$ cat src/rtl/fb_ctrl_pkg.sv
// Shared definitions for the frame buffer read and write controllers:
// FSM state encoding and default bus widths.
package fb_ctrl_pkg;

    typedef enum logic {
        ST_IDLE = 1'b0,
        ST_READ = 1'b1
    } fb_state_e;

    localparam int FB_ADDR_WIDTH = 32;
    localparam int FB_DATA_WIDTH = 16;

endpackage

$ cat src/rtl/fb_read_skid.sv
// One-deep skid stage between the 1-cycle-latency memory read return and the output FIFO.
// Holds {sof, eol, data} for a pixel that returns while the FIFO is full.
import fb_ctrl_pkg::*;

module fb_read_skid #(
    parameter int DATA_WIDTH = FB_DATA_WIDTH
) (
    input  logic                  clk_i,
    input  logic                  reset_i,
    input  logic                  pend,
    input  logic                  sof_i,
    input  logic                  eol_i,
    input  logic [DATA_WIDTH-1:0] rd_data_i,
    input  logic                  full_i,
    output logic                  fifo_wr_o,
    output logic [DATA_WIDTH-1:0] fifo_data_o,
    output logic                  fifo_sof_o,
    output logic                  fifo_eol_o,
    output logic                  skid_valid
);

    logic [DATA_WIDTH-1:0] skid_data;
    logic                  skid_sof;
    logic                  skid_eol;

    always_ff @(posedge clk_i or posedge reset_i) begin
        if (reset_i) begin
            skid_valid <= 1'b0;
            skid_data  <= '0;
            skid_sof   <= 1'b0;
            skid_eol   <= 1'b0;
        end else if (pend && full_i) begin
            skid_valid <= 1'b1;
            skid_data  <= rd_data_i;
            skid_sof   <= sof_i;
            skid_eol   <= eol_i;
        end else if (skid_valid && !full_i) begin
            skid_valid <= 1'b0;
        end
    end

    // pend and skid_valid are mutually exclusive, so the skid wins the mux only when it is holding.
    always_comb begin
        fifo_wr_o   = !full_i && (pend || skid_valid);
        fifo_data_o = '0;
        fifo_sof_o  = 1'b0;
        fifo_eol_o  = 1'b0;
        if (fifo_wr_o) begin
            fifo_data_o = skid_valid ? skid_data : rd_data_i;
            fifo_sof_o  = skid_valid ? skid_sof  : sof_i;
            fifo_eol_o  = skid_valid ? skid_eol  : eol_i;
        end
    end

endmodule

$ cat src/rtl/control_frame_buffer_read.sv
// Frame buffer read controller: sweeps BASE_ADDR + 0..W*D-1 frame after frame into the output FIFO.
// Define FB_READ_SOF_EOL_EN to generate start-of-frame / end-of-line pixel tags.
import fb_ctrl_pkg::*;

module control_frame_buffer_read #(
    parameter int                    ADDR_WIDTH = FB_ADDR_WIDTH,
    parameter int                    DATA_WIDTH = FB_DATA_WIDTH,
    parameter logic [ADDR_WIDTH-1:0] BASE_ADDR  = '0
) (
    input  logic                  clk_i,
    input  logic                  reset_i,
    input  logic [15:0]           resolution_width_i,
    input  logic [15:0]           resolution_depth_i,
    input  logic                  page_written_once_i,
    output logic                  rd_o,
    output logic [ADDR_WIDTH-1:0] addr_rd_o,
    input  logic [DATA_WIDTH-1:0] rd_data_i,
    input  logic                  full_i,
    output logic                  fifo_wr_o,
    output logic [DATA_WIDTH-1:0] fifo_data_o,
    output logic                  frame_done_o,
    output logic                  sof_o,
    output logic                  eol_o
);

    fb_state_e             state, state_nxt;
    logic [15:0]           w_lat, d_lat;
    logic [ADDR_WIDTH-1:0] pix_cnt;
    logic [31:0]           frame_size;
    logic                  start, issue, last_pix;
    logic                  pend, skid_valid;
    logic                  sof_pend, eol_pend;

    assign start      = page_written_once_i && (resolution_width_i != 16'd0) && (resolution_depth_i != 16'd0);
    assign frame_size = {16'd0, w_lat} * {16'd0, d_lat};
    assign last_pix   = (pix_cnt == ADDR_WIDTH'(frame_size - 32'd1));

    always_ff @(posedge clk_i or posedge reset_i) begin
        if (reset_i) state <= ST_IDLE;
        else         state <= state_nxt;
    end

    // READ is only left through reset; the writer's flag dropping later is ignored.
    always_comb begin
        state_nxt = state;
        if (state == ST_IDLE && start) state_nxt = ST_READ;
    end

    always_comb begin
        issue     = (state == ST_READ) && !full_i && !skid_valid;
        rd_o      = issue;
        addr_rd_o = BASE_ADDR + pix_cnt;
    end

    always_ff @(posedge clk_i or posedge reset_i) begin
        if (reset_i) begin
            pix_cnt      <= '0;
            w_lat        <= '0;
            d_lat        <= '0;
            pend         <= 1'b0;
            frame_done_o <= 1'b0;
        end else begin
            pend         <= issue;
            frame_done_o <= 1'b0;
            if (state == ST_IDLE && start) begin
                w_lat <= resolution_width_i;
                d_lat <= resolution_depth_i;
            end
            if (issue) begin
                if (last_pix) begin
                    pix_cnt      <= '0;
                    frame_done_o <= 1'b1;
                    w_lat        <= resolution_width_i;
                    d_lat        <= resolution_depth_i;
                end else begin
                    pix_cnt <= pix_cnt + 1'b1;
                end
            end
        end
    end

`ifdef FB_READ_SOF_EOL_EN
    logic [15:0] x_cnt;

    // Tags are computed at issue and ride alongside the returning data.
    always_ff @(posedge clk_i or posedge reset_i) begin
        if (reset_i) begin
            x_cnt    <= '0;
            sof_pend <= 1'b0;
            eol_pend <= 1'b0;
        end else begin
            if (issue) begin
                sof_pend <= (pix_cnt == '0);
                eol_pend <= (x_cnt == w_lat - 16'd1);
                x_cnt    <= (last_pix || x_cnt == w_lat - 16'd1) ? 16'd0 : x_cnt + 16'd1;
            end else begin
                sof_pend <= 1'b0;
                eol_pend <= 1'b0;
            end
        end
    end
`else
    assign sof_pend = 1'b0;
    assign eol_pend = 1'b0;
`endif

    fb_read_skid #(
        .DATA_WIDTH (DATA_WIDTH)
    ) u_skid (
        .clk_i       (clk_i),
        .reset_i     (reset_i),
        .pend        (pend),
        .sof_i       (sof_pend),
        .eol_i       (eol_pend),
        .rd_data_i   (rd_data_i),
        .full_i      (full_i),
        .fifo_wr_o   (fifo_wr_o),
        .fifo_data_o (fifo_data_o),
        .fifo_sof_o  (sof_o),
        .fifo_eol_o  (eol_o),
        .skid_valid  (skid_valid)
    );

endmodule

$ cat config.mk
export PLATFORM = asap7
export DESIGN_NAME = control_frame_buffer_read
export DESIGN_NICKNAME = d
export VERILOG_FILES = /design/src/rtl/fb_ctrl_pkg.sv /design/src/rtl/fb_read_skid.sv /design/src/rtl/control_frame_buffer_read.sv
export SDC_FILE = /design/constraint.sdc
export NUM_CORES = 1
export LEC_CHECK = 0
export BUFFER_PORTS_ARGS = -buffer_cell BUFx2_ASAP7_75t_R
export CAP_MARGIN = 20
export CORE_MARGIN = 1
export CORE_UTILIZATION = 30
export CORNER = TC
export CTS_CLUSTER_DIAMETER = 40
export DETAILED_ROUTE_END_ITERATION = 8
export MAX_ROUTING_LAYER = M5
export SYNTH_ARGS = -nofsm -noshare
export SYNTH_HDL_FRONTEND = slang
export SYNTH_SLANG_ARGS = --single-unit
$ cat constraint.sdc
# times in ps, capacitances in fF
create_clock -name clk_i -period 1990 [get_ports clk_i]
set_clock_uncertainty 20 [all_clocks]
set_input_delay 298.5 -clock clk_i [delete_from_list [all_inputs] [get_ports clk_i]]
set_output_delay 298.5 -clock clk_i [all_outputs]
set_load 2 [all_outputs]
After elaboration in Yosys (flattened, before gate mapping)
Cells that the tools add are included.
W data, S select, Z words.
Word-level totals
  word-level logic and storage cells: 40
  register bits: 84
  input port bits: 52
  output and inout bits: 53
Operators by class
  multiply operators: 1
  mux-type cells: 13
  equality and inequality tests: 1
  add/subtract/negate cells: 2
  bitwise operators: 1
  reduce and logical (&&, ||, !) cells: 14
Operator list (number)
  $mux W16: 8
  $add A32 B1 Y32 const B: 1
  $eq A32 B32 Y1: 1
  $mul A16 B16 Y32: 1
  $mux W32: 1
  $reduce_bool A16 Y1: 2
  $sub A32 B1 Y32 const B: 1
  $logic_and A1 B1 Y1: 8
  $mux W1: 4
  $logic_not A1 Y1: 2
  $reduce_bool A2 Y1: 1
  $logic_or A1 B1 Y1: 1
  $not A1 Y1: 1

Logic depth before layout (Yosys ltp)
Gate-level depths: netlist (run 1).
  word-level depth: 7
  mapped depth: 29
  mapped depth without buffers: 23

Hierarchy
Synthesis (run 1) repeated with hierarchy kept, for this count alone.
Unflattened totals
  cells, all modules: 1789
  area, all modules: 210.171 um^2
By module, submodules not included
  control_frame_buffer_read: sequential area each 25.398 um^2, area each 193.768 um^2, cells an instance 1679, instances 1
  fb_read_skid: sequential area each 7.203 um^2, area each 16.402 um^2, cells an instance 110, instances 1

Least setup slack after synthesis (run 1)
OpenSTA, ideal clock, no wires.
  path type: flip-flop to flip-flop
  start: register w_lat[15]
  end: register d_lat[0]
  arrival time: 1006.8 ps
  clock period less this slack: 1045.7 ps
  data required time: 1951.1 ps
  setup time: 18.9 ps
  path buffers: 4
  stages on the path, launching flop included: 28
  setup slack: 944.3 ps
  cell sequence: DFFASRHQNx1 > BUFx2 > BUFx2 > BUFx2 > NOR2x1 > FAx1 > INVx1 > FAx1 > INVx1 > FAx1 > INVx1 > FAx1 > INVx1 > FAx1 > INVx1 > FAx1 > XOR2x2 > NAND2x1 > OA21x2 > OA22x2 > AND5x1 > AND5x1 > AND5x1 > AND5x1 > AND5x1 > AO31x2 > BUFx2 > AO22x2
Between the ends
  word-level cells in the longest chain between the ends: 5
RTL lines
  start, declared: RTL line control_frame_buffer_read.sv:27  | logic [15:0] w_lat, d_lat;
  start signal, assigned: RTL line control_frame_buffer_read.sv:66  | w_lat <= resolution_width_i;
  start signal, assigned: RTL line control_frame_buffer_read.sv:73  | w_lat <= resolution_width_i;
  $mul A16 B16 Y32: RTL line control_frame_buffer_read.sv:35  | assign frame_size = {16'd0, w_lat} * {16'd0, d_lat};
  $sub A32 B1 Y32: RTL line control_frame_buffer_read.sv:36  | assign last_pix = (pix_cnt == ADDR_WIDTH'(frame_size - 32'd1));
  $eq A32 B32 Y1: RTL line control_frame_buffer_read.sv:36
  $mux W16: RTL line control_frame_buffer_read.sv:70  | if (last_pix) begin
  $mux W16: RTL line control_frame_buffer_read.sv:69  | if (issue) begin
  end signal, assigned: RTL line control_frame_buffer_read.sv:67  | d_lat <= resolution_depth_i;
  end signal, assigned: RTL line control_frame_buffer_read.sv:74  | d_lat <= resolution_depth_i;
  end, declared: RTL line control_frame_buffer_read.sv:27
Every way passes these cells.
A chain may end at the register's enable or synchronous reset.

Worst setup path in the final report (run 1)
  start: register d_lat[5]
  end: register w_lat[6]
Between the ends
  word-level cells in the longest chain between the ends: 5
RTL lines (RTL line)
  $mul A16 B16 Y32: control_frame_buffer_read.sv:35
  $sub A32 B1 Y32: control_frame_buffer_read.sv:36
  $eq A32 B32 Y1: control_frame_buffer_read.sv:36
  $mux W16: control_frame_buffer_read.sv:70
  $mux W16: control_frame_buffer_read.sv:69
Every way passes these cells.

==> results of run 1 <==
==> metrics by stage <==
| step | area [um2] | std cells |
|---|---|---|
| 2_1_floorplan | 220 | 1911 |
| 3_3_place_gp | 228 | 2170 |
| 3_5_place_dp | 228 | 2170 |
| 4_1_cts | 231 | 2186 |
| 5_1_grt | 231 | 2186 |
| 6_report | 231 | 2186 |
==> worst reg2reg max path, delay by kind of cell (launching register included) <==
kind,cells,stage delay (ps)
AO/OA/AOI/OAI,3,133
AND/OR/NAND/NOR,8,404
buffers and inverters,4,133
XOR/XNOR,4,157
flip-flops,1,153
adder cells (fa/ha/maj),4,268
==> layout by cell type, fill, tap and decap left out, types with 42 or more instances in the layout <==
master / instances
INVx1: 335
NAND2x1: 85
DFFASRHQNx1: 84
XOR2x2: 43
BUFx2: 102
FAx1: 194
XNOR2x2: 143
TIEHIx1: 84
AND2x2: 57
OR2x2: 80
OA21x2: 56
NOR2x1: 275
AO21x1: 42
==> path summary, 6_finish.rpt <==
| kind | startpoint | endpoint | slack [ps] | depth (start not counted) |
|---|---|---|---|---|
| max reg2reg | d_lat[5] | w_lat[6] | 716 | 23 |
| max | d_lat[5] | w_lat[6] | 716 | 23 |
| min in group asynchronous | reset_i | pix_cnt[4] | 245 | 2 |
| max in group asynchronous | reset_i | d_lat[13] | 1560 | 3 |
| min | u_skid.skid_data[1] | u_skid.skid_data[1] | 52 | 2 |
| min reg2reg | u_skid.skid_data[1] | u_skid.skid_data[1] | 52 | 2 |
==> layout make-up <==
class | instances | area (um2)
fillers | 3384 | 485
well taps | 248 | 7.23
tie cells | 86 | 3.76
multi-input cells | 1298 | 162
clock inverters | 7 | 1.49
clock buffers | 9 | 1.57
repair buffers | 117 | 8.75
flip-flops and latches | 84 | 31.8
inverters | 337 | 14.8
==> sequential cells by signal (all words and copies together), names as in the netlist <==
register / count
u_skid.skid_valid: 1
frame_done_o: 1
pix_cnt: 32
u_skid.skid_data: 16
pend: 1
d_lat: 16
state: 1
w_lat: 16
==> cell families after synthesis <==
logic type | count (synthesis)
AND/OR/NAND/NOR | 643
flip-flops | 84
other | 2
adder cells (fa/ha/maj) | 225
XOR/XNOR | 189
AO/OA/AOI/OAI | 241
buffers and inverters | 443
==> routing by layer <==
metal | GRT usage [%] | vias to the layer above | wire length, um
M1 | - | 5386 | -
M2 | 17.7 | 8628 | 1910
M3 | 13.5 | 807 | 2250
M4 | 1.48 | 56 | 421
M5 | 1.13 | 0 | 62
M6 | - | 0 | 0
M7 | - | - | 0
==> results_dict.tcl, run 1 <==
set metrics [dict create \
    die_h_um 28.8 \
    cp_top_family "simple AND/OR/NAND/NOR gates" \
    initial_utilization_pct 30.2 \
    cts_num_sinks 84 \
    max_slew_margin_pct 24.0 \
    timing.final.ws_setup_ps 716 \
    cts_setup_buffers 0 \
    worst_pin_slew_ps 243 \
    cts_hold_buf 0 \
    synthFlopType "DFFASRHQNx1" \
    core_area_um2 716 \
    syn-cell-area_um2 216 \
    report.final.slew_viol_count 0 \
    fin_tns_setup_ps 0 \
    yosys.area.top_type_share_pct 18.3 \
    die_area_um2 832 \
    die_w_um 28.8 \
    synth_cells 1827 \
    outcome "finished clean" \
    ys_seq_area_share_pct 14.7 \
    min_path_type "reg -> reg" \
    period_share_pct 64.0 \
    hold_violations 0 \
    clk_latency_ps 62 \
    fmax_ghz 0.785 \
    yosysWarnings 1 \
    n_antenna_cell 0 \
    overflow 0 \
    routed_via_density 6.81 \
    critical_path_arrival_ps 1310 \
    drtIter0Drc 390 \
    synth_compound_area_share_pct 13.4 \
    grt_pass1_vias 14400 \
    setup_viol 0 \
    wire_per_inst_um 2.12 \
    h-tree-depth 3 \
    yosys.cell_count.top_type "INVx1" \
    vias 14900 \
    synth_xor_area_share_pct 14.0 \
    path_cells "NOR2x1 > XNOR2x2 > XNOR2x2 > FAx1 > OR3x1 > INVx1 > FAx1 > INVx1 > FAx1 > INVx1 > FAx1 > XNOR2x2 > OR3x1 > OA33x2 > AND2x2 > OA211x2 > XNOR2x1 > OR5x1 > OR5x1 > OR5x1 > OR4x1 > BUFx3 > AO22x2" \
    crit_path_max_incr_delay_ps 153 \
    synth_cell_types 43 \
    netlist_top_cells_count "INVx1, NOR2x1, FAx1" \
    place_congestion 0.646 \
    routed_wl_um 4650 \
    pre_cts_slack_ps 719 \
    top_level_ports 105 \
    syn_area_per_cell_um2 0.118 \
    fin_util_pct 32.3 \
    async_reset_ff_share_pct 100 \
    synth_simple_gate_area_share_pct 27.1 \
    worstPathRequired_ps 2026 \
    grt.total_usage_pct 9.02 \
    drv_cap 0 \
    ys_seq_elements 84 \
    dr.pass1.iters 4 \
    worstSetupEndpointType "register" \
    cts-resized-gates 0 \
    cts_buffer_depth 2 \
    grt_pass1_wl_um 7490 \
    path_buf_inv 4 \
    crit_path_top_delay_cell "DFFASRHQNx1" \
    rsz0062_at_grt "no" \
    dp_hpwl_um 3850 \
    fin_hold_ws_ps 51.7 \
    cts_root_buf "BUFx8" \
    drive_gt1_share_pct 32.5 \
    synth_top_area_cell "FAx1" \
    synth.area.top_cells "FAx1, DFFASRHQNx1, NOR2x1" \
    worstSetupPathType "reg -> reg" \
    ant_nets 0 \
    clk_pin_slew_ps 21 \
    port-buffer-count 102 \
    num_rows 99 \
    critPathMaxFanout 32 \
    nNetsFinal 2179 \
    start_kind "register" \
    synthAdderAreaFrac_pct 20.2 \
    cts_made_buffers 9 \
    area_growth_pct 6.85 \
    worst_path_most_repeated_cell "FAx1" \
    synth_comb_area_leader "simple AND/OR/NAND/NOR gates" \
    post-route-drc-count 0 \
    fin_crit_ps 1274 \
    grt_max_degree 55 \
    cts_tree "built" \
]
Power of run 1 is left out: the tool's default activity adds up to more than one toggle a clock period on the data nets, which glitch-free logic cannot reach.
==> inputs of run 2 (changes only) <==
--- a/config.mk
+++ b/config.mk
@@ -5,6 +5,7 @@
 export SDC_FILE = /design/constraint.sdc
 export NUM_CORES = 1
 export LEC_CHECK = 0
+export ABC_AREA = 1
 export BUFFER_PORTS_ARGS = -buffer_cell BUFx2_ASAP7_75t_R
 export CAP_MARGIN = 20
 export CORE_MARGIN = 1
==> constraint.sdc (replaced) <==
# times in ps, capacitances in fF
create_clock -name clk_i -period 1160 [get_ports clk_i]
set_clock_uncertainty 20 [all_clocks]
set_input_delay 174 -clock clk_i [delete_from_list [all_inputs] [get_ports clk_i]]
set_output_delay 174 -clock clk_i [all_outputs]
set_load 2 [all_outputs]
==> run 2 against run 1 <==
Effect of this change:
- area after synthesis up 3.1%
- clock-buffer cell count unchanged
- critical path depth up 3
- flip-flop and latch count unchanged
- worst hold slack worse by 16 ps
- final area up 4.4%
- sequential share of layout area down 0.58 points
- maximum frequency up 21%
==> results_dict.tcl, run 2 <==
set metrics [dict create \
    report.final.slew_viol_count 0 \
    fill_cells 3498 \
    top_level_ports 105 \
    die_h_um 29.3 \
    hp-start "state" \
    cts_hold_buf 0 \
    critical_path_arrival_ps 1079 \
    hold_depth 1 \
    async_reset_ff_share_pct 100 \
    worst_path_most_repeated_cell "FAx1" \
    worstSetupEndpointType "register" \
    cts_made_buffers 9 \
    placed_cell_area_um2 238 \
    ys_seq_area_share_pct 14.3 \
    layout_commonest_cell "INVx1" \
    fin_crit_ps 1057 \
    ys_seq_elements 84 \
    period_share_pct 91.1 \
    die_area_um2 856 \
    worst_ir_drop_vdd_mv 3.15 \
    hold_violations 0 \
    synth_cell_types 44 \
    ff_latch_area_um2 31.8 \
    fmax_ghz 0.946 \
    cts_buffer_depth 2 \
    num_rows 100 \
    wire_per_inst_um 1.85 \
    synthFlopType "DFFASRHQNx1" \
    p_leak_uw 0.167 \
    h-tree-depth 3 \
    r2r-start "w_lat[3]" \
    syn-cell-area_um2 223 \
    critPathMaxFanout 10 \
    area_growth_pct 8.24 \
    final_cell_mix "INVx1, NOR2x1, FAx1" \
    grt_pass1_vias 14400 \
    multi_input_area_um2 162 \
    worst_pin_slew_ps 277 \
    n_antenna_cell 0 \
    max_slew_margin_pct 13.5 \
    post-route-drc-count 0 \
    outcome "finished clean" \
    setup_viol 0 \
    fin_tns_setup_ps 0 \
    min_path_type "reg -> reg" \
    crit_path_max_incr_delay_ps 105 \
    cts_tree "built" \
    worstPathRequired_ps 1181 \
    clk_latency_ps 61 \
    cts-resized-gates 0 \
    reg2reg_depth 26 \
    yosysWarnings 1 \
    synth_top_area_cell "FAx1" \
    overflow 0 \
    netlist_top_cells_count "INVx1, NOR2x1, FAx1" \
    dr.pass1.iters 4 \
    syn_area_per_cell_um2 0.113 \
    port-buffer-count 102 \
    routed_wl_um 4430 \
    cp.depth 26 \
    vias 14800 \
    cts_num_sinks 84 \
    synth_cells 1978 \
    drtIter0Drc 333 \
    drive_gt1_share_pct 23.0 \
    synth.area.top_cells "FAx1, NOR2x1, DFFASRHQNx1" \
    p_per_area_mw_per_mm2 7160 \
    cts_root_buf "BUFx8" \
    design_area_um2 241 \
    routed_via_density 6.17 \
    grt.total_usage_pct 8.47 \
    grt_max_degree 45 \
    cp_top_family "adder cells" \
    drv_cap 0 \
    worstSetupPathType "reg -> reg" \
    path_buf_inv 6 \
    dp_hpwl_um 3970 \
    ant_nets 0 \
    core_area_um2 735 \
    place_congestion 0.630 \
    largest_reg_flops 32 \
    nNetsFinal 2380 \
    start_kind "register" \
    cts_setup_buffers 0 \
    max_flop_register "pix_cnt" \
    grt_pass1_wl_um 7270 \
    initial_utilization_pct 30.3 \
    clk_pin_slew_ps 21 \
    yosys.area.top_type_share_pct 17.8 \
    yosys.cell_count.top_type "INVx1" \
    rsz0062_at_grt "no" \
    crit_path_top_delay_cell "DFFASRHQNx1" \
    die_w_um 29.3 \
    cp-startpoint "w_lat[3]" \
]
## run 2: changes by cell type in the layout (fill, tap and decap cells not counted), sizes merged, moves of 65 or more
cell   delta
AOI21    +65
XNOR2   -129
NOR2    +179
OR2      -74
XOR2     +95
INV     +139
## run 2: worst reg2reg max path, stage delays in order, from the launching register on
cell	delay, ps
DFFASRHQNx1	105
BUFx3	51
NOR2x1	24
FAx1	76
FAx1	80
FAx1	62
INVx1	25
FAx1	45
INVx1	20
FAx1	42
INVx1	20
FAx1	67
XOR2x2	51
AND2x2	25
AOI221x1	17
OA21x2	28
OAI21x1	26
AO21x1	36
NAND3x2	16
INVx1	13
OAI21x1	11
NAND2x1	20
NAND3x1	15
OAI21x1	56
BUFx6f	56
NOR2x1	21
NOR2x1	11
## run 2: where the power goes
part / total, uW / leakage (uW) / switching (uW) / internal, uW
clock network: 71.0 / 0.00320 / 40.0 / 31.0
logic: 1550 / 0.149 / 869 / 686
registers: 100 / 0.0146 / 18.3 / 82.0
## run 2: worst paths after layout
| path | end | slack (ps) |
|---|---|---|
| max | d_lat[13] | 103 |
| min | state | 36 |
| max reg2reg | d_lat[13] | 103 |
| min reg2reg | state | 36 |
| max in group asynchronous | pix_cnt[25] | 832 |
| min in group asynchronous | u_skid.skid_data[5] | 133 |
## run 2: final cells by class
class,instances,area share [%]
multi-input cells,1325,67.2
inverters,476,8.68
repair buffers,152,5.09
well taps,251,3.03
flip-flops and latches,84,13.2
clock inverters,7,0.586
tie cells,86,1.56
clock buffers,9,0.653
## run 2: per-stage QoR
step	instances	utilization [%]	worst slack [ps]	total power (uW)	hold slack (ps)
floorplan	2062	-	194	1540	33.9
global placement	2373	32.4	106	1650	35.6
detailed placement	2374	32.4	101	1670	35.9
CTS	2390	32.8	100	1740	35.9
global route	2390	32.8	55.3	1820	37.6
finish	2390	32.8	103	1730	35.8
## run 2: kinds of logic (layout without fill, tap and decap cells)
| kind of cell | Yosys count | in the layout | share of synthesized area [%] |
|---|---|---|---|
| other | 2 | 86 | 0.0393 |
| AO/OA/AOI/OAI | 237 | 237 | 11.4 |
| flip-flops | 84 | 84 | 14.3 |
| buffers and inverters | 567 | 644 | 12.9 |
| AND/OR/NAND/NOR | 737 | 737 | 32.3 |
| XOR/XNOR | 155 | 155 | 11.2 |
| adder cells (fa/ha/maj) | 196 | 196 | 17.9 |
## run 2: layer usage
layer	track usage [%]	routed length (um)	vias to the layer above
M2	16.9	1910	8407
M7	-	0	-
M5	0.949	51	0
M4	1.48	372	49
M3	12.4	2090	690
M6	-	0	0
M1	-	-	5605
No activity file was read; power rests on OpenSTA's default activity.
==> inputs of run 3 (changes only) <==
--- a/config.mk
+++ b/config.mk
@@ -8,7 +8,7 @@
 export ABC_AREA = 1
 export BUFFER_PORTS_ARGS = -buffer_cell BUFx2_ASAP7_75t_R
 export CAP_MARGIN = 20
-export CORE_MARGIN = 1
+export CORE_MARGIN = 2
 export CORE_UTILIZATION = 30
 export CORNER = TC
 export CTS_CLUSTER_DIAMETER = 40
==> run 3 against run 2 <==
Effect of this change:
- wire length up 4.2%
- maximum frequency decreased by 0.99%
- critical path depth shrank 1
- flip-flop and latch count unchanged
- register-to-register slack worse by 11 ps
- first-iteration DRC count increased by 1.5%
- non-clock buffer count shrank 7
- sequential power is essentially flat
- total power about the same
- critical path type unchanged
- worst setup slack lost 11 ps
- final cell count down 0.29%
- utilization decreased by 0.088 points
==> results_dict.tcl, run 3 (synthesis gave the netlist of run 2 again) <==
set metrics [dict create \
    overflow 0 \
    num_rows 100 \
    hold_violations 0 \
    cts-resized-gates 0 \
    pwr-share-comb_pct 90.1 \
    wire_per_inst_um 1.94 \
    final_cell_mix "INVx1, NOR2x1, FAx1" \
    r2r_slack_ps 92 \
    p_leak_uw 0.165 \
    area_growth_pct 7.73 \
    grt_max_degree 47 \
    cts_buffer_depth 2 \
    switchingPower_uw 925 \
    ant_nets 0 \
    wl_m2_um 1890 \
    vias 14800 \
    max_flop_register "pix_cnt" \
    die_w_um 31.3 \
    min_path_type "reg -> reg" \
    critPathMaxFanout 32 \
    nNetsFinal 2373 \
    h-tree-depth 3 \
    clk_pin_slew_ps 22 \
    rsz0062_at_grt "no" \
    drive_gt1_share_pct 22.7 \
    n_antenna_cell 0 \
    post-route-drc-count 0 \
    worstSetupPathType "reg -> reg" \
    reg2reg_to "w_lat[8]" \
    fin_hold_ws_ps 36.0 \
    clockPowerShare_pct 4.1 \
    critical_path_arrival_ps 1089 \
    port-buffer-count 102 \
    fill_cells 3508 \
    reg2reg_depth 25 \
    drv_cap 0 \
    largest_reg_flops 32 \
    clk_latency_ps 60 \
    hold_path_end "state" \
    p_seq_share_pct 5.8 \
    worst_pin_slew_ps 276 \
    wl_m4_um 462 \
    hold_depth 1 \
    cts_hold_buf 0 \
    grt_pass1_vias 14200 \
    p_sw_share_pct 53.6 \
    max_slew_margin_pct 13.8 \
    drtIter0Drc 338 \
    m3_length_um 2210 \
    intPower_uw 800 \
    routed_via_density 6.21 \
    worstSetupEndpointType "register" \
    cp-startpoint "w_lat[3]" \
    grt.total_usage_pct 7.58 \
    initial_utilization_pct 30.4 \
    cts_num_sinks 84 \
    worstPathRequired_ps 1181 \
    layout_commonest_cell "INVx1" \
    outcome "finished clean" \
    cts_root_buf "BUFx8" \
    fin_crit_ps 1068 \
    dr.pass1.iters 4 \
    die_area_um2 977 \
    grt_pass1_wl_um 7420 \
    fin_tns_setup_ps 0 \
    period_share_pct 92.1 \
    cts_tree "built" \
    start_kind "register" \
    routed_wl_um 4610 \
    top_level_ports 105 \
    report.final.slew_viol_count 0 \
    hp-start "state" \
    place_congestion 0.643 \
    r2r-start "w_lat[3]" \
    p_per_area_mw_per_mm2 7190 \
    cts_made_buffers 9 \
    dp_hpwl_um 4040 \
    fmax_ghz 0.937 \
    worst_ir_drop_vdd_mv 3.42 \
    core_area_um2 733 \
    cts_setup_buffers 0 \
    setup_viol 0 \
    die_h_um 31.3 \
]
-- run 3: area by class of cell --
cell class	instances	area, um2	share of cell area, %
inverter	476	21.0	8.73
clock buffer	10	1.75	0.729
sequential	84	31.8	13.3
tie	86	3.76	1.57
tap	251	7.32	3.05
clock inverter	6	1.06	0.443
timing repair buffer	145	11.3	4.71
multi-input combinational	1325	162	67.5
-- run 3: per-stage QoR --
step                      instance area (um2)  setup slack, ps  utilization, %  total power, uW  cells
final                                     240             92.2            32.7             1730   2383
after global placement                    237              107            32.3             1660   2366
after global routing                      240             39.3            32.7             1820   2383
after floorplan                           226              194               -             1540   2062
after detailed placement                  237             97.5            32.3             1670   2367
after CTS                                 240             97.6            32.7             1740   2383
-- run 3: per-layer routing --
layer / up-vias / track usage, % / share of wire, %
M1: 5588 / - / -
M2: 8443 / 14.5 / 41
M3: 724 / 11.3 / 48
M4: 43 / 1.76 / 10
M5: 0 / 0.798 / 1.1
M6: 0 / - / 0
M7: - / - / 0
-- run 3: how the worst max path moves through the flow --
| stage | endpoint | slack, ps | depth (start not counted) |
|---|---|---|---|
| after CTS | w_lat[2] | 98 | 27 |
| after global placement | w_lat[2] | 107 | 25 |
| final | w_lat[8] | 92 | 25 |
| after global routing | w_lat[2] | 39 | 27 |
| after floorplan | d_lat[5] | 194 | 31 |
| after detailed placement | w_lat[2] | 97 | 27 |
-- run 3: power by group through the flow --
stage / clock network [uW] / registers [uW] / logic [uW]
final: 71.3 / 100 / 1550
after global routing: 75.6 / 101 / 1640
after CTS: 72.7 / 100 / 1570
after detailed placement: 0 / 102 / 1570
after global placement: 0 / 102 / 1550
after floorplan: 0 / 92.3 / 1450
-- run 3: worst max-delay path: stages, from the launching register on --
cell and delay (ps):
DFFASRHQNx1 104, INVx1 58, NAND2x1 34, FAx1 76, FAx1 39, INVx1 22, FAx1 44, INVx1 19
FAx1 48, INVx1 22, FAx1 43, INVx1 20, FAx1 71, XOR2x2 53, AND2x2 23, AOI21x1 18
OA21x2 34, OAI21x1 27, AO21x1 36, XNOR2x2 40, NAND2x1 14, NOR2x1 17, NAND3x1 26, BUFx3 54
AOI21x1 32, NOR2x2 15
